## config.mk

```make
export PLATFORM = ihp-sg13g2
export DESIGN_NAME = mem_dump_unit
export DESIGN_NICKNAME = d
export VERILOG_FILES = /design/src/rtl/mem_dump_unit.sv
export SDC_FILE = /design/constraint.sdc
export NUM_CORES = 1
export LEC_CHECK = 0
export BUFFER_PORTS_ARGS = -buffer_cell sg13g2_buf_2
export CAP_MARGIN = 20
export CORE_ASPECT_RATIO = 0.75
export CORE_MARGIN = 22
export CORE_UTILIZATION = 57
export DETAILED_ROUTE_END_ITERATION = 6
export HOLD_SLACK_MARGIN = 0.15
export PLACE_DENSITY = 0.87
export SLEW_MARGIN = 20
export SYNTH_ARGS = -nofsm -noshare
export SYNTH_HDL_FRONTEND = slang
export SYNTH_SLANG_ARGS = --single-unit
```

## constraint.sdc

```tcl
create_clock -name i_clk -period 1.6 [get_ports i_clk]
set_input_delay 0.16 -clock i_clk [delete_from_list [all_inputs] [get_ports i_clk]]
set_output_delay 0.16 -clock i_clk [all_outputs]
set_load 0.1 [all_outputs]
```

## src/rtl/mem_dump_unit.sv

```systemverilog
// mem_dump_unit: reads DUMP_WORDS words from data memory and streams each to a UART, MSB byte first.
// Defining MEM_DUMP_HEADER_EN prepends a single 0xA5 header byte to every run.
module mem_dump_unit #(
  parameter int MEM_SIZE    = 1024,
  parameter int DUMP_WORDS  = 32,
  parameter int ADDR_LENGTH = 32,
  parameter int DATA_LENGTH = 32
) (
  input  logic                   i_clk,
  input  logic                   i_rst,
  input  logic                   i_start,
  output logic [ADDR_LENGTH-1:0] o_mem_addr,
  output logic                   o_mem_re,
  input  logic [DATA_LENGTH-1:0] i_mem_data,
  output logic [7:0]             o_tx_data,
  output logic                   o_tx_start,
  input  logic                   i_tx_done,
  output logic                   o_busy,
  output logic                   o_done
);

  localparam int WCW = (MEM_SIZE > 1) ? $clog2(MEM_SIZE) : 1;
  localparam logic [WCW-1:0] LAST_WORD = WCW'(DUMP_WORDS - 1);

  typedef enum logic [2:0] {
    ST_IDLE    = 3'd0,
    ST_ADDR    = 3'd2,
    ST_LATCH   = 3'd3,
    ST_SEND    = 3'd4,
    ST_WAIT_TX = 3'd5,
    ST_DONE    = 3'd6
`ifdef MEM_DUMP_HEADER_EN
    , ST_HDR   = 3'd1
`endif
  } state_t;

  state_t                 state_q, state_d;
  logic [WCW-1:0]         word_cnt_q, word_cnt_d;
  logic [WCW-1:0]         word_inc;
  logic [1:0]             byte_cnt_q, byte_cnt_d;
  logic [31:0]            shift_q, shift_d;
  logic [ADDR_LENGTH-1:0] addr_q, addr_d;
  logic                   re_q, re_d;
  logic [7:0]             tx_data_q, tx_data_d;
  logic                   tx_start_q, tx_start_d;
  logic                   busy_q, busy_d;
  logic                   done_q, done_d;

  // Next-state logic; outputs are computed one cycle ahead so each is high exactly while its state is current
  always_comb begin
    state_d    = state_q;
    word_cnt_d = word_cnt_q;
    byte_cnt_d = byte_cnt_q;
    shift_d    = shift_q;
    addr_d     = addr_q;
    re_d       = 1'b0;
    tx_data_d  = tx_data_q;
    tx_start_d = 1'b0;
    busy_d     = busy_q;
    done_d     = 1'b0;
    word_inc   = word_cnt_q + {{(WCW-1){1'b0}}, 1'b1};
    case (state_q)
      ST_IDLE: begin
        if (i_start) begin
          word_cnt_d = {WCW{1'b0}};
          busy_d     = 1'b1;
`ifdef MEM_DUMP_HEADER_EN
          state_d    = ST_HDR;
          tx_data_d  = 8'hA5;
          tx_start_d = 1'b1;
`else
          state_d    = ST_ADDR;
          addr_d     = {ADDR_LENGTH{1'b0}};
          re_d       = 1'b1;
`endif
        end else begin
          state_d = ST_IDLE;
        end
      end
`ifdef MEM_DUMP_HEADER_EN
      ST_HDR: begin
        if (i_tx_done) begin
          state_d = ST_ADDR;
          addr_d  = ADDR_LENGTH'(word_cnt_q);
          re_d    = 1'b1;
        end else begin
          state_d = ST_HDR;
        end
      end
`endif
      ST_ADDR: begin
        state_d = ST_LATCH;
      end
      ST_LATCH: begin
        shift_d    = i_mem_data[31:0];
        byte_cnt_d = 2'd0;
        tx_data_d  = i_mem_data[31:24];
        tx_start_d = 1'b1;
        state_d    = ST_SEND;
      end
      ST_SEND: begin
        state_d = ST_WAIT_TX;
      end
      ST_WAIT_TX: begin
        if (i_tx_done) begin
          shift_d    = {shift_q[23:0], 8'h00};
          byte_cnt_d = byte_cnt_q + 2'd1;
          // byte_cnt_q is the index of the byte just finished; 3 means the word is complete
          if (byte_cnt_q != 2'd3) begin
            state_d    = ST_SEND;
            tx_data_d  = shift_q[23:16];
            tx_start_d = 1'b1;
          end else if (word_cnt_q < LAST_WORD) begin
            word_cnt_d = word_inc;
            addr_d     = ADDR_LENGTH'(word_inc);
            re_d       = 1'b1;
            state_d    = ST_ADDR;
          end else begin
            state_d = ST_DONE;
            done_d  = 1'b1;
            busy_d  = 1'b0;
          end
        end else begin
          state_d = ST_WAIT_TX;
        end
      end
      ST_DONE: begin
        state_d = ST_IDLE;
      end
      default: begin
        state_d = ST_IDLE;
        busy_d  = 1'b0;
      end
    endcase
  end

  // State and output registers with synchronous reset
  always_ff @(posedge i_clk) begin
    if (i_rst) begin
      state_q    <= ST_IDLE;
      word_cnt_q <= {WCW{1'b0}};
      byte_cnt_q <= 2'd0;
      shift_q    <= 32'h0000_0000;
      addr_q     <= {ADDR_LENGTH{1'b0}};
      re_q       <= 1'b0;
      tx_data_q  <= 8'h00;
      tx_start_q <= 1'b0;
      busy_q     <= 1'b0;
      done_q     <= 1'b0;
    end else begin
      state_q    <= state_d;
      word_cnt_q <= word_cnt_d;
      byte_cnt_q <= byte_cnt_d;
      shift_q    <= shift_d;
      addr_q     <= addr_d;
      re_q       <= re_d;
      tx_data_q  <= tx_data_d;
      tx_start_q <= tx_start_d;
      busy_q     <= busy_d;
      done_q     <= done_d;
    end
  end

  assign o_mem_addr = addr_q;
  assign o_mem_re   = re_q;
  assign o_tx_data  = tx_data_q;
  assign o_tx_start = tx_start_q;
  assign o_busy     = busy_q;
  assign o_done     = done_q;

endmodule

```

## ihp-sg13g2_excerpts/config.mk

```make
# Some lines of ihp-sg13g2/config.mk
# A value set with ?= is a default, which the design's own settings replace.
export DONT_USE_CELLS += \
sg13g2_lgcp_1 \
sg13g2_sighold \
sg13g2_slgcp_1 \
sg13g2_dfrbp_2
export IO_PLACER_V ?= Metal2
export IO_PLACER_H ?= Metal3
export CORE_MARGIN ?= 17.5
export PLACE_DENSITY ?= 0.65
export MIN_ROUTING_LAYER    ?= Metal2
export MAX_ROUTING_LAYER    ?= Metal5
```

## ihp-sg13g2_excerpts/tech.lef

```lef
# Some lines of ihp-sg13g2/lef/sg13g2_tech.lef
LAYER Metal2
  TYPE ROUTING ;
  DIRECTION VERTICAL ;
  PITCH 0.48 ;
  WIDTH 0.20 ;
END Metal2
LAYER Metal3
  TYPE ROUTING ;
  DIRECTION HORIZONTAL ;
  PITCH 0.42 ;
  WIDTH 0.20 ;
END Metal3
LAYER Metal4
  TYPE ROUTING ;
  DIRECTION VERTICAL ;
  PITCH 0.48 ;
  WIDTH 0.20 ;
END Metal4
LAYER Metal5
  TYPE ROUTING ;
  DIRECTION HORIZONTAL ;
  PITCH 0.42 ;
  WIDTH 0.20 ;
END Metal5
# Some lines of ihp-sg13g2/lef/sg13g2_stdcell.lef
SITE CoreSite
  CLASS CORE ;
  SIZE 0.48 BY 3.78 ;
END CoreSite
```

## ihp-sg13g2_excerpts/setRC.tcl

```tcl
# Some lines of ihp-sg13g2/setRC.tcl
# Resistance in kohm and capacitance in pF, per um of wire. Final timing uses extracted values instead.
set_layer_rc -layer Metal2 -resistance 2.53519E-03 -capacitance 1.69121E-04
set_layer_rc -layer Metal3 -resistance 1.54329E-03 -capacitance 1.82832E-04
set_layer_rc -layer Metal4 -resistance 6.31424E-04 -capacitance 1.66454E-04
set_layer_rc -layer Metal5 -resistance 6.84051E-04 -capacitance 8.57431E-05
set_wire_rc -signal -resistance 2.07259E-03 -capacitance 1.73072E-04
set_wire_rc -clock -resistance 2.48603E-03 -capacitance 1.44812E-04
```

## ihp-sg13g2_excerpts/cells.lib

```liberty
/* Parts of the Liberty data used for synthesis and timing (excerpt, values as in the source). It
   holds, for a selection of cell families, the type with the most total area after synthesis of run
   1. Some cells of the worst setup path after synthesis of run 1 are included. Delay tables are
   given for some arcs of that path, cut to the rows and columns near its slews and loads. Where
   several tables fit an arc's edges, the slowest sets its delay; tables that set no delay on this
   path are left out. Further tables are examples, with their first few index points only.
   Everything else is left out. */
/* ihp-sg13g2/lib/sg13g2_stdcell_typ_1p20V_25C.lib */
library (sg13g2_stdcell_typ_1p20V_25C) {
  delay_model : table_lookup;
  capacitive_load_unit (1,pf);
  leakage_power_unit : "1pW";
  time_unit : "1ns";
  voltage_unit : "1V";
  input_threshold_pct_fall : 50;
  input_threshold_pct_rise : 50;
  nom_temperature : 25;
  nom_voltage : 1.2;
  output_threshold_pct_fall : 50;
  output_threshold_pct_rise : 50;
  slew_lower_threshold_pct_fall : 20;
  slew_lower_threshold_pct_rise : 20;
  slew_upper_threshold_pct_fall : 80;
  slew_upper_threshold_pct_rise : 80;
  operating_conditions (sg13g2_stdcell_typ_1p20V_25C) {
    process : 1;
    temperature : 25;
    voltage : 1.2;
  }
  power_lut_template (POWER_7x7ds1) {
    variable_1 : input_transition_time;
    variable_2 : total_output_net_capacitance;
  }
  lu_table_template (TIMING_DELAY_7x7ds1) {
    variable_1 : input_net_transition;
    variable_2 : total_output_net_capacitance;
  }
  power_lut_template (passive_POWER_7x1ds1) {
    variable_1 : input_transition_time;
  }
  cell (sg13g2_buf_1) {
    area : 7.2576;
    cell_leakage_power : 110.317;
    pin (X) {
      direction : "output";
      function : "A";
    }
    pin (A) {
      direction : "input";
      capacitance : 0.00226339;
      rise_capacitance : 0.00229273;
      fall_capacitance : 0.00223405;
    }
  }
  cell (sg13g2_dfrbpq_1) {
    area : 48.9888;
    cell_leakage_power : 510.516;
    pin (Q) {
      direction : "output";
      function : "IQ";
      timing () {
        related_pin : "CLK";
        timing_sense : non_unate;
        timing_type : rising_edge;
        cell_fall (TIMING_DELAY_7x7ds1) {
          index_1 ("0.0186, 0.0966, 0.174");
          index_2 ("0.0648, 0.108");
          values ( \
            "0.300859, 0.396453", \
            "0.338701, 0.434144", \
            "0.363899, 0.459339" \
          );
        }
      }
    }
    pin (CLK) {
      direction : "input";
      capacitance : 0.00276968;
      rise_capacitance : 0.00296935;
      fall_capacitance : 0.00253673;
      internal_power () {
        rise_power (passive_POWER_7x1ds1) {
          index_1 ("0.0186, 0.0966");
          values ( \
            "0.0110468, 0.0106605" \
          );
        }
      }
    }
    pin (D) {
      direction : "input";
      capacitance : 0.00141962;
      rise_capacitance : 0.00140953;
      fall_capacitance : 0.00142972;
    }
    pin (RESET_B) {
      direction : "input";
      capacitance : 0.00508666;
      rise_capacitance : 0.00509659;
      fall_capacitance : 0.00507838;
    }
    ff (IQ,IQN) {
      clear : "RESET_B'";
      clocked_on : "CLK";
      next_state : "D";
    }
  }
  cell (sg13g2_mux2_1) {
    area : 18.144;
    cell_leakage_power : 246.339;
    pin (X) {
      direction : "output";
      function : "(!S*A0)+(S*A1)";
      timing () {
        related_pin : "S";
        timing_sense : negative_unate;
        timing_type : combinational;
        when : "(A0 * !A1)";
        cell_fall (TIMING_DELAY_7x7ds1) {
          index_1 ("0.0966, 0.174");
          index_2 ("0.001, 0.0234, 0.039");
          values ( \
            "0.171992, 0.237997, 0.274246", \
            "0.193266, 0.259153, 0.295551" \
          );
        }
      }
      internal_power () {
        related_pin : "S";
        rise_power (POWER_7x7ds1) {
          index_1 ("0.0186, 0.0966, 0.174");
          index_2 ("0.001, 0.0234");
          values ( \
            "0.00907677, 0.00945737", \
            "0.00898543, 0.00934673", \
            "0.00895423, 0.00924473" \
          );
        }
      }
    }
    pin (A0) {
      direction : "input";
      capacitance : 0.00278055;
      rise_capacitance : 0.00282301;
      fall_capacitance : 0.00273808;
    }
    pin (A1) {
      direction : "input";
      capacitance : 0.00288461;
      rise_capacitance : 0.0029269;
      fall_capacitance : 0.00284232;
    }
    pin (S) {
      direction : "input";
      capacitance : 0.00505031;
      rise_capacitance : 0.00509659;
      fall_capacitance : 0.00500403;
    }
  }
  cell (sg13g2_nand2_1) {
    area : 7.2576;
    cell_leakage_power : 81.2456;
    pin (Y) {
      direction : "output";
      function : "!(A*B)";
      timing () {
        related_pin : "B";
        timing_sense : negative_unate;
        timing_type : combinational;
        cell_fall (TIMING_DELAY_7x7ds1) {
          index_1 ("0.174, 0.3294");
          index_2 ("0.001, 0.0234, 0.039");
          values ( \
            "0.0739712, 0.196359, 0.264002", \
            "0.0923331, 0.247586, 0.323694" \
          );
        }
      }
    }
    pin (A) {
      direction : "input";
      capacitance : 0.00288593;
      rise_capacitance : 0.00292764;
      fall_capacitance : 0.00284422;
    }
    pin (B) {
      direction : "input";
      capacitance : 0.00297812;
      rise_capacitance : 0.00309603;
      fall_capacitance : 0.0028602;
    }
  }
  cell (sg13g2_nor2_1) {
    area : 7.2576;
    cell_leakage_power : 82.9235;
    pin (Y) {
      direction : "output";
      function : "!(A+B)";
    }
    pin (A) {
      direction : "input";
      capacitance : 0.00304068;
      rise_capacitance : 0.00301218;
      fall_capacitance : 0.00306918;
    }
    pin (B) {
      direction : "input";
      capacitance : 0.00291906;
      rise_capacitance : 0.00299277;
      fall_capacitance : 0.00284534;
    }
  }
  cell (sg13g2_nor4_1) {
    area : 10.8864;
    pin (Y) {
      direction : "output";
      function : "!(A+B+C+D)";
      timing () {
        related_pin : "A";
        timing_sense : negative_unate;
        timing_type : combinational;
        cell_rise (TIMING_DELAY_7x7ds1) {
          index_1 ("0.0186, 0.0966, 0.174, 0.3294");
          index_2 ("0.001, 0.0234, 0.039");
          values ( \
            "0.11587, 0.382602, 0.56597", \
            "0.141161, 0.408673, 0.592505", \
            "0.158012, 0.427982, 0.612178", \
            "0.18102, 0.462158, 0.646941" \
          );
        }
      }
    }
    pin (A) {
      direction : "input";
      capacitance : 0.00298675;
      rise_capacitance : 0.0029524;
      fall_capacitance : 0.00302109;
    }
    pin (B) {
      direction : "input";
      capacitance : 0.003003;
      rise_capacitance : 0.00299387;
      fall_capacitance : 0.00301212;
    }
    pin (C) {
      direction : "input";
      capacitance : 0.00297233;
      rise_capacitance : 0.00298617;
      fall_capacitance : 0.00295848;
    }
    pin (D) {
      direction : "input";
      capacitance : 0.00283259;
      rise_capacitance : 0.00292446;
      fall_capacitance : 0.00274073;
    }
  }
}
```

Yosys cells after proc, flatten, opt, wreduce, memory -nomap -nowiden --
Cells that the tools add are included.
Word-level totals: input bits 36, register bits 83, word-level logic and storage cells 73
Operators by class: bitwise gates (word level) 3, reductions and logical operators 9, $lt $le $gt $ge 1, equality and inequality tests 12, add/sub/neg operators 2, muxes and demuxes 36
Operators with widths (number):
- 32-bit two-way mux | 4
- 32-bit case mux with 2 select lines | 1
- 24-bit case mux with 2 select lines | 1
- 10-bit two-way mux | 4
- 24-bit two-way mux | 1
- 10-bit case mux with 2 select lines | 1
- 8-bit two-way mux | 2
- 8-bit case mux with 2 select lines | 1
- 3-bit case mux with 5 select lines | 1
- 2-bit != test (second input constant) | 7
- 1-bit two-way mux | 11
- 10-bit by 1-bit adder with 10-bit output (second input constant) | 1
- 10-bit by 5-bit < comparator with 1-bit output (second input constant) | 1
- 5-bit AND reduction | 2
- 3-bit equality test (second input constant) | 3
- 3-bit two-way mux | 3
- 4-bit OR reduction | 2
- 3-bit by 2-bit equality test with 1-bit output (second input constant) | 2
- 2-bit two-way mux | 2
- 1-bit case mux with 2 select lines | 2
- 2-bit case mux with 2 select lines | 1
- 2-bit nonzero test | 2
- 3-bit logical NOT | 1
- 1-bit NOT | 3
- 4 further kinds | 4

Logic depth before layout (Yosys ltp) --
Gate-level depths: netlist of run 1.
depth after elaboration 5, gate-level depth with buffers 8, gate-level depth less buffers 4

Worst setup path after synthesis of run 1 --
No wires, ideal clock.
path type register to register, from reg o_mem_addr[6] (netlist name), to reg addr_q[2] (netlist: o_mem_addr[2]), period minus slack after synthesis 1282 ps, data required time 1478 ps, arrival 1160 ps, cell stages (with the launch flop) 5, path slack 318 ps, path through dfrbpq_1 -> nor4_1 -> nand2_1 -> nor4_1 -> mux2_1
RTL lines:
- end signal, assigned | line 144 | addr_q <= {ADDR_LENGTH{1'b0}};
- end signal, assigned | line 155 | addr_q <= addr_d;
- end, declared | line 42 | logic [ADDR_LENGTH-1:0] addr_q, addr_d;

Worst setup path in the final report of run 1 --
from reg state_q[1], to reg tx_data_q[3] (netlist: o_tx_data[3])
Between the ends: cells in the longest elaborated chain, start to end 3, elaborated cells between the ends (all ways) 7
Ends and longest elaborated chain:
- start, declared | line 37 | state_t state_q, state_d;
- start signal, assigned | line 151 | state_q <= state_d;
- 3-bit equality test / 3-bit by 2-bit equality test with 1-bit output (equally long branches) | line 62 | case (state_q)
- 2-bit != test (no source line) / 2-bit nonzero test (equally long branches)
- 3-bit AND reduction (no source line)
- end signal, assigned | line 157 | tx_data_q <= tx_data_d;
- end, declared | line 44 | logic [7:0] tx_data_q, tx_data_d;
Several ways; a longest one is shown, not always the timed one. A chain may end at the register's enable or synchronous reset.

Use of the excerpt's cells after synthesis of run 1 --
Instances and area:
- dfrbpq_1 | number 51, area 2498.4 um^2
- mux2_1 | number 27, area 489.9 um^2
- nor2_1 | number 50, area 362.9 um^2
- buf_1 | number 34, area 246.8 um^2
- nand2_1 | number 23, area 166.9 um^2
- nor4_1 | number 2, area 21.8 um^2
- types not in the excerpt (24) | number 112, area 1119.1 um^2
- all cells | number 299, area 4905.8 um^2

Worst setup path after synthesis of run 1, arc by arc --
No wires, ideal clock.
Launch: path type register to register, launch clock arrival 0.0000 ns
Arc by arc:
- dfrbpq_1 | timing arc CLK->Q, edge in and out rise->fall, input slew 0.0000 ns, fanout 3, load 0.1056 pF, cell delay 0.3821 ns
- nor4_1 | timing arc A->Y, edge in and out fall->rise, input slew 0.3239 ns, fanout 3, load 0.0082 pF, cell delay 0.2710 ns
- nand2_1 | timing arc B->Y, edge in and out rise->fall, input slew 0.2331 ns, fanout 3, load 0.0094 pF, cell delay 0.1314 ns
- nor4_1 | timing arc A->Y, edge in and out fall->rise, input slew 0.0896 ns, fanout 1, load 0.0051 pF, cell delay 0.1878 ns
- mux2_1 | timing arc S->X, edge in and out rise->fall, input slew 0.1498 ns, fanout 1, load 0.0014 pF, cell delay 0.1879 ns
At the end point: arrival 1.1601 ns, data required time 1.4779 ns, path slack 0.3178 ns

==> results of run 1 <==
worst max-delay path: cells and delay by family (launching register included):
kind	cells	cell delay, ns
AND/OR/NAND/NOR	2	0.24
multiplexers	1	0.21
flip-flops	1	0.19
buffers and inverters	2	0.40
AO/OA/AOI/OAI	1	0.15
Yosys cell counts (2+ instances only):
cell and instances:
a21o_1 2, and3_1 4, nor2b_1 13, buf_1 34
and2_1 8, nand3_1 5, nand3b_1 3, nor3_1 21
dfrbpq_1 51, nor4_1 2, nor2_1 50, o21ai_1 6
a22oi_1 9, a21oi_1 14, mux2_1 27, nand2b_1 3
a221oi_1 3, buf_2 3, nand2_1 23, inv_1 8
per-stage QoR:
step,utilization,power (mW),cells
6_report,0.709,2.59,430
5_1_grt,0.709,2.67,430
4_1_cts,0.709,2.59,430
3_3_place_gp,0.675,2.09,408
2_1_floorplan,-,2.04,370
3_5_place_dp,0.675,2.09,408
logic make-up (layout without fill, tap and decap cells):
| kind of cell | after synthesis | in the layout | synth area share |
|---|---|---|---|
| DFF | 51 | 51 | 0.509 |
| buffers and inverters | 48 | 108 | 0.0817 |
| muxes | 27 | 27 | 0.0999 |
| other | 2 | 73 | 0.00296 |
| AOI/OAI and AO/OA | 34 | 34 | 0.0709 |
| and+or+nand+nor | 137 | 137 | 0.235 |
sequential cells by signal, summed over array words and instances, names as in the netlist:
register and flops:
byte_cnt_q 2, o_busy 1, o_done 1, o_mem_addr 10
o_mem_re 1, o_tx_data 8, o_tx_start 1, shift_q 24
state_q 3
per-layer routing:
metal | share of wire | track usage | up-vias
Metal1 | - | - | 1209
Metal3 | 0.41 | 0.110 | 43
Metal5 | 0.0026 | 0 | -
Metal4 | 0.017 | 0 | 2
Metal2 | 0.57 | 0.184 | 960
where the power goes:
| group | switching, mW | internal [mW] |
|---|---|---|
| combinational | 0.229 | 0.0862 |
| sequential | 0.0121 | 1.76 |
| clock | 0.280 | 0.217 |
worst max path at each step:
| stage | to | slack [ns] | cells past startpoint |
|---|---|---|---|
| after floorplan | o_mem_addr[2]$_SDFFE_PP0P_ | 0.32 | 4 |
| after global placement | o_tx_data[5]$_SDFFE_PP0P_ | 0.35 | 6 |
| after detailed placement | o_tx_data[2]$_SDFFE_PP0P_ | 0.32 | 6 |
| after CTS | shift_q[19]$_SDFFE_PP0P_ | 0.29 | 6 |
| after global routing | shift_q[19]$_SDFFE_PP0P_ | 0.16 | 6 |
| final | o_tx_data[3]$_SDFFE_PP0P_ | 0.27 | 6 |
layout make-up:
cell class / count / area [sq um] / area share
multi-input cells: 198 / 1990 / 0.331
clock inverters: 5 / 27.2 / 0.00452
repair buffers: 86 / 800 / 0.133
inverters: 8 / 43.5 / 0.00723
tie cells: 73 / 530 / 0.0880
clock buffers: 9 / 131 / 0.0217
flip-flops and latches: 51 / 2500 / 0.415
timing repair:
item                                    CTS  global route
endpoints found under the setup margin    0             0
hold endpoints to repair                  8             0
hold buffers                              8             0
==> results.json, run 1 <==
{
  "status": "finished clean",
  "final_antenna_net_count": 0,
  "drt_iter0_drc": 154,
  "cpMostUsedCell": "buf_1",
  "metal2Wirelength_mm": 5.45,
  "synth_top_area_share": 0.509,
  "avgSynthCellArea_sq_um": 16.4,
  "hold_depth": 3,
  "crit_type": "reg2reg",
  "clk_pin_slew_worst_paths_ns": 0.05,
  "period_minus_slack_ns": 1.33,
  "cp.required_ns": 1.72,
  "grt_max_degree": 9,
  "slowest_delay_ns": 0.25,
  "metal3_length_mm": 3.99,
  "final_common_cell": "buf_2",
  "cap_violations": 0,
  "grt_pass1_vias": 2342,
  "hold-path-endpoint": "o_tx_data[1]$_SDFFE_PP0P_",
  "place.port_buffers": 57,
  "num_rows": 21,
  "clk_latency_ns": 0.24,
  "holdWs_ns": 0.200,
  "drc": 0,
  "skew_ns": 0.00770,
  "hp-start": "i_rst",
  "relSlewSlack": 0.847,
  "grt_pass1_wl_mm": 14.7,
  "start_util": 0.577,
  "reg2reg_slack_ns": 0.27,
  "crit_arrival_ns": 1.45,
  "tapCellCount": 0,
  "yosys-top-cells-area": "dfrbpq_1 51%, mux2_1 10%, nor2_1 7.4%, buf_1 5.0%, nor3_1 3.9%",
  "finalSetupViolations": 0,
  "ys_types": 30,
  "cts_root_buffer": "buf_4",
  "metal4_length_um": 166,
  "core_sq_mm": 0.00850,
  "p_leak_nw": 183,
  "wirelength_mm": 9.63,
  "crit_chain": "buf_1 > nor2b_1 > and3_1 > o21ai_1 > buf_1 > mux2_1",
  "dp_hpwl_mm": 7.55,
  "gp_congestion": 0.517,
  "avgRoutedWirePerCell_um": 22.4,
  "yosysSeqAreaShare": 0.509,
  "finalInstanceArea_sq_mm": 0.00602,
  "cts_buffers": 9,
  "die_area_sq_mm": 0.0188,
  "rsz0062_at_grt": "false",
  "placed_area_sq_mm": 0.00573,
  "period_share": 0.830,
  "antenna_found_initial": 0,
  "synth_top_cell_by_area": "dfrbpq_1",
  "die_w_um": 151,
  "setup.worst_path.start_class": "register",
  "pre_cts_slack_ns": 0.317,
  "power.density_mw_per_mm2": 429,
  "netlist_area_sq_mm": 0.00491,
  "synthCells": 299,
  "pin_count": 80,
  "num_vias": 2214,
  "worst_pin_slew_ns": 0.383,
  "cp-startpoint": "state_q[1]$_SDFF_PP0_",
  "drv_fanout": 0,
  "via_per_inst": 5.15,
  "cts_tree": "built",
  "slew_violations": 0,
  "die_h_um": 124,
  "cts_num_sinks": 51,
  "final_cell_mix": "57 x buf_2, 51 x dfrbpq_1, 51 x tiehi",
  "ys.flop_type": "dfrbpq_1",
  "fillers": 408,
  "grt_overflow": 0,
  "fin_ws_ns": 0.271,
  "synthToLayoutAreaGrowth_pct": 22.7,
  "cp-end-kind": "register",
  "postCtsSetupRepairBufs": 0,
  "cts_resized": 0,
  "first_pass_iters": 4,
  "cts_buffer_depth": 2,
  "timing.rr.start": "state_q[1]$_SDFF_PP0_",
  "tns_ns": 0,
  "ff2ff_path_depth": 6,
  "drive_gt1_frac": 0.156,
  "layout.nets": 463,
  "worstReg2RegEnd": "o_tx_data[3]$_SDFFE_PP0P_",
  "hold_path.class": "in2reg",
  "htreeDepth": 3,
  "grt_util_all_layers": 0.0717,
  "vdd_drop_max_mv": 4.28,
  "yosysWarnings": 1,
  "fmax_mhz": 753,
  "synth_seq_cells": 51,
  "finalHoldViolCount": 0,
  "worstPathMaxFanout": 8,
  "antenna_cells": 0,
  "cp_slowest_cell": "buf_1"
}
Power figures use the tool's default switching activity.
==> run 2, diff against run 1 <==
--- a/config.mk
+++ b/config.mk
@@ -9,10 +9,10 @@
 export CAP_MARGIN = 20
 export CORE_ASPECT_RATIO = 0.75
 export CORE_MARGIN = 22
-export CORE_UTILIZATION = 57
+export CORE_UTILIZATION = 48
 export DETAILED_ROUTE_END_ITERATION = 6
 export HOLD_SLACK_MARGIN = 0.15
-export PLACE_DENSITY = 0.87
+export PLACE_DENSITY = 0.77
 export SLEW_MARGIN = 20
 export SYNTH_ARGS = -nofsm -noshare
 export SYNTH_HDL_FRONTEND = slang
==> constraint.sdc (replaced) <==
create_clock -name i_clk -period 1.2 [get_ports i_clk]
set_input_delay 0.12 -clock i_clk [delete_from_list [all_inputs] [get_ports i_clk]]
set_output_delay 0.12 -clock i_clk [all_outputs]
set_load 0.1 [all_outputs]
==> run 2 against run 1 <==
  * Fmax grew 19%
  * Clock-buffer cell count is 2 higher
  * Clock power up 38%
  * Register-to-register slack worse by 0.19 ns
  * Final cell count rose by 4.0%
  * Flip-flop and latch count is the same
  * Power up 35%
  * Routed wire length up 3.4%
  * Design area up 3.1%
==> results.json, run 2 (synthesis gave the netlist of run 1 again) <==
{
  "die_w_um": 161,
  "num_rows": 22,
  "final_cell_mix": "61 x buf_2, 51 x tiehi, 50 x nor2_1",
  "first_pass_iters": 4,
  "skew_ns": 0.00725,
  "holdWs_ns": 0.171,
  "p_leak_nw": 246,
  "hp-start": "i_mem_data[28]",
  "avgRoutedWirePerCell_um": 22.3,
  "final_common_cell": "buf_2",
  "gp_congestion": 0.544,
  "pin_count": 80,
  "cts_root_buffer": "buf_4",
  "via_per_inst": 5.02,
  "cts_buffer_depth": 2,
  "tapCellCount": 0,
  "crit_chain": "buf_1 > nor2b_2 > and3_1 > o21ai_1 > buf_4 > mux2_1",
  "drv_fanout": 0,
  "timing.rr.start": "state_q[2]$_SDFF_PP0_",
  "power_mw": 3.49,
  "cts_tree": "built",
  "fin_ws_ns": 0.0795,
  "clk_pin_slew_worst_paths_ns": 0.05,
  "drc": 0,
  "start_util": 0.506,
  "grt_max_degree": 9,
  "fmax_mhz": 892,
  "crit_arrival_ns": 1.24,
  "grt_pass1_wl_mm": 15.3,
  "power.density_mw_per_mm2": 562,
  "setup.worst_path.start_class": "register",
  "tns_ns": 0,
  "worstPathMaxFanout": 8,
  "placed_area_sq_mm": 0.00582,
  "die_h_um": 132,
  "antenna_cells": 0,
  "slew_violations": 0,
  "core_sq_mm": 0.00970,
  "drive_gt1_frac": 0.174,
  "finalHoldViolCount": 0,
  "cp-end-kind": "register",
  "period_share": 0.934,
  "grt_overflow": 0,
  "finalSetupViolations": 0,
  "final_antenna_net_count": 0,
  "cts_buffers": 9,
  "cts_num_sinks": 51,
  "place.port_buffers": 57,
  "top_register": "shift_q",
  "cp_slowest_cell": "dfrbpq_1",
  "grt_util_all_layers": 0.0641,
  "crit_type": "reg2reg",
  "largest_reg_flops": 24,
  "relSlewSlack": 0.910,
  "hold_path.class": "in2reg",
  "finalInstanceArea_sq_mm": 0.00621,
  "grt_pass1_vias": 2377,
  "cap_violations": 0,
  "htreeDepth": 3,
  "clk_latency_ns": 0.24,
  "rsz0062_at_grt": "false",
  "reg2reg_slack_ns": 0.08,
  "die_area_sq_mm": 0.0211,
  "period_minus_slack_ns": 1.12,
  "worst_pin_slew_ns": 0.226,
  "dp_hpwl_mm": 8.15,
  "num_vias": 2242,
  "status": "finished clean",
  "slowest_delay_ns": 0.19,
  "antenna_found_initial": 0,
  "layout.nets": 478,
  "cp-startpoint": "state_q[2]$_SDFF_PP0_",
  "pre_cts_slack_ns": 0.0236,
  "vdd_drop_max_mv": 6.87,
  "synthToLayoutAreaGrowth_pct": 26.6,
  "drt_iter0_drc": 118,
  "cp.required_ns": 1.32,
  "wirelength_mm": 9.96
}
[run 2: changes by cell type in the layout (fill, tap and decap cells not counted)]
cell / change
buf_4: +1
nor4_2: +1
buf_2: +4
dlygate4sd3_1: +3
dfrbpq_1: -4
buf_1: +9
dfrbpq_2: +4
nor2b_2: +1
nor2b_1: -1
nor4_1: -1
[run 2: stage by stage]
stage	util	std cells
finish	0.640	447
global route	0.640	447
CTS	0.635	444
detailed placement	0.600	418
global placement	0.600	418
floorplan	-	370
[run 2: path summary, 6_finish.rpt]
kind	to	cells after the start
setup reg to reg	o_tx_data[5]$_SDFFE_PP0P_	6
hold reg to reg	o_mem_addr[9]$_SDFFE_PP0P_	1
hold / removal	o_tx_data[4]$_SDFFE_PP0P_	4
setup / recovery	o_tx_data[5]$_SDFFE_PP0P_	6
[run 2: worst max-delay path, delay by kind of cell (launching register included)]
| kind | cells | cell delay (ns) |
|---|---|---|
| simple gates | 2 | 0.31 |
| compound gates | 1 | 0.09 |
| flops | 1 | 0.19 |
| mux | 1 | 0.15 |
| buf+inv | 2 | 0.27 |
[run 2: routing by layer]
metal / vias to the layer above / wire length [um] / part of all wire / track usage
Metal5: - / 8 / 0.00080 / 0
Metal4: 2 / 135 / 0.014 / 0
Metal3: 25 / 4070 / 0.41 / 0.0949
Metal2: 977 / 5740 / 0.58 / 0.170
Metal1: 1238 / - / - / -
[run 2: layout make-up]
type,count,area [sq um]
clock buffer,11,145
clock inverter,5,27.2
fill,514,3490
inverter,8,43.5
multi-input combinational,198,2010
sequential,51,2510
tie,73,530
timing repair buffer,101,951
[run 2: what timing repair did]
item | CTS | global route
hold buffers | 10 | 1
endpoints found under the setup margin | 0 | 18
setup buffers | 0 | 2
hold endpoints to repair | 12 | 1
resized for setup | 0 | 4
[run 2: power breakdown]
group	internal, mW	switching (mW)
Sequential	2.35	0.0144
Clock	0.308	0.380
Combinational	0.127	0.310
Total	2.78	0.704
==> run 3, diff against run 2 <==
--- a/config.mk
+++ b/config.mk
@@ -11,8 +11,10 @@
 export CORE_MARGIN = 22
 export CORE_UTILIZATION = 48
 export DETAILED_ROUTE_END_ITERATION = 6
+export GPL_ROUTABILITY_DRIVEN = 0
 export HOLD_SLACK_MARGIN = 0.15
 export PLACE_DENSITY = 0.77
+export REMOVE_ABC_BUFFERS = 1
 export SLEW_MARGIN = 20
 export SYNTH_ARGS = -nofsm -noshare
 export SYNTH_HDL_FRONTEND = slang
==> run 3 against run 2 <==
  * Power fell by 1.3%
  * Routed wire length decreased by 3.0%
  * Clock power shrank 5.4%
  * Global-route usage is 0.10 points lower
  * Clock-buffer cell count down 2
  * Register-to-register slack hardly changed
  * Utilization down 0.37 points
  * Hold slack is essentially flat
  * Via count is 2.8% lower
  * Sequential share of layout area increased by 0.12 points
==> results.json, run 3 (synthesis gave the netlist of run 1 again) <==
{
  "clk_latency_ns": 0.23,
  "slew_violations": 0,
  "cts_num_sinks": 51,
  "hold_path.class": "in2reg",
  "cts_root_buffer": "buf_4",
  "final_antenna_net_count": 0,
  "period_share": 0.935,
  "finish.utilization": 0.636,
  "fmax_mhz": 891,
  "htreeDepth": 3,
  "fin_ws_ns": 0.0776,
  "die_area_sq_mm": 0.0211,
  "final_cell_mix": "63 x buf_2, 51 x dfrbpq_1, 51 x tiehi",
  "tns_ns": 0,
  "drv_fanout": 0,
  "dp_hpwl_mm": 7.83,
  "final_common_cell": "buf_2",
  "cts_buffer_depth": 2,
  "metal4_length_um": 149,
  "antenna_cells": 0,
  "grt_util_all_layers": 0.0630,
  "placed_area_sq_mm": 0.00581,
  "crit_type": "reg2reg",
  "cp.required_ns": 1.32,
  "cap_violations": 0,
  "finalInstanceArea_sq_mm": 0.00617,
  "place_inst": 418,
  "net-switching-power_mw": 0.681,
  "pin_count": 80,
  "switching_share": 0.198,
  "hold-path-endpoint": "shift_q[19]$_SDFFE_PP0P_",
  "drc": 0,
  "multi_input_area_sq_mm": 0.00200,
  "worstPathMaxFanout": 4,
  "drt_iter0_drc": 135,
  "finalHoldViolCount": 0,
  "top_register": "shift_q",
  "power_mw": 3.44,
  "start_util": 0.506,
  "grt_pass1_vias": 2348,
  "via_per_inst": 4.91,
  "fillers": 521,
  "grt_pass1_wl_mm": 14.9,
  "layout.nets": 477,
  "hp-start": "i_mem_data[19]",
  "cp_slowest_cell": "dfrbpq_1",
  "metal3_length_mm": 4.43,
  "cts_tree": "built",
  "cts_buffers": 9,
  "vdd_drop_max_mv": 5.33,
  "finalSetupViolations": 0,
  "crit_chain": "nand3b_1 > buf_1 > or2_1 > nor4_1 > mux2_1",
  "avgRoutedWirePerCell_um": 21.8,
  "num_vias": 2179,
  "num_rows": 22,
  "grt_max_degree": 9,
  "worst_pin_slew_ns": 0.221,
  "skew_ns": 0.00534,
  "relSlewSlack": 0.912,
  "status": "finished clean",
  "first_pass_iters": 4,
  "slowest_delay_ns": 0.21,
  "core_sq_mm": 0.00970,
  "holdWs_ns": 0.171,
  "reg2reg_slack_ns": 0.08,
  "drive_gt1_frac": 0.171,
  "cp-end-kind": "register",
  "crit_arrival_ns": 1.24,
  "final_cells": 444,
  "metal2Wirelength_mm": 5.08,
  "largest_reg_flops": 24,
  "comb_power_share": 0.125,
  "power.density_mw_per_mm2": 558,
  "pre_cts_slack_ns": 0.0478,
  "seq_area_sq_mm": 0.00250,
  "p_leak_nw": 245,
  "ff2ff_path_depth": 5,
  "setup.worst_path.start_class": "register",
  "seqPwrFrac": 0.686,
  "synthToLayoutAreaGrowth_pct": 25.8,
  "tapCellCount": 0,
  "timing.rr.start": "state_q[2]$_SDFF_PP0_",
  "worstReg2RegEnd": "o_mem_addr[2]$_SDFFE_PP0P_",
  "antenna_found_initial": 0,
  "grt_overflow": 0,
  "hold_depth": 4,
  "die_w_um": 161,
  "wirelength_mm": 9.66,
  "die_h_um": 132,
  "clk_pin_slew_worst_paths_ns": 0.05,
  "period_minus_slack_ns": 1.12,
  "place.port_buffers": 57,
  "intPower_mw": 2.76,
  "clkPwrFrac": 0.189
}
==> run 3: changes by cell type in the layout (fill, tap and decap cells not counted) <==
cell and delta:
nor2b_1 +1, dfrbpq_1 +4, dfrbpq_2 -4, buf_1 -4
a21o_1 -1, buf_2 +2, dlygate4sd3_1 -1, a21o_2 +1
nor2b_2 -1
==> run 3: metal layers <==
layer,vias up,part of all wire,global-route usage
Metal1,1239,-,-
Metal2,909,0.53,0.150
Metal3,31,0.46,0.107
Metal4,0,0.015,0
Metal5,-,0,0
==> run 3: power by group through the flow <==
| stage | sequential [mW] | clock, mW | combinational, mW |
|---|---|---|---|
| global route | 2.36 | 0.734 | 0.463 |
| global placement | 2.39 | 0 | 0.397 |
| floorplan | 2.44 | 0 | 0.250 |
| finish | 2.36 | 0.650 | 0.431 |
| detailed placement | 2.40 | 0 | 0.402 |
| CTS | 2.36 | 0.675 | 0.423 |
==> run 3: how the worst max path moves through the flow <==
stage,from,to,cells past startpoint
2_1_floorplan,state_q[2]$_SDFF_PP0_,shift_q[10]$_SDFFE_PP0P_,4
3_3_place_gp,o_mem_addr[6]$_SDFFE_PP0P_,o_mem_addr[2]$_SDFFE_PP0P_,4
3_5_place_dp,o_mem_addr[6]$_SDFFE_PP0P_,o_mem_addr[2]$_SDFFE_PP0P_,4
4_1_cts,o_mem_addr[6]$_SDFFE_PP0P_,o_mem_addr[2]$_SDFFE_PP0P_,4
5_1_grt,state_q[2]$_SDFF_PP0_,o_mem_addr[2]$_SDFFE_PP0P_,5
6_report,state_q[2]$_SDFF_PP0_,o_mem_addr[2]$_SDFFE_PP0P_,5
==> run 3: worst max-delay path, delay by kind of cell (launching register included) <==
kind | cells | cell delay, ns
AND/OR/NAND/NOR | 3 | 0.48
flip-flops | 1 | 0.21
multiplexers | 1 | 0.20
buffers and inverters | 1 | 0.12
==> run 3: cell type report <==
cell class	instances	area share
flip-flops and latches	51	0.405
multi-input cells	198	0.325
repair buffers	100	0.152
tie cells	73	0.0858
clock buffers	9	0.0212
inverters	8	0.00705
clock inverters	5	0.00441
==> run 3: what timing repair did <==
action                                  in CTS  in global routing
setup buffers                                0                  2
hold buffers                                10                  0
endpoints found under the hold margin       10                  0
gates resized for setup                      0                  9
endpoints found under the setup margin       0                 32
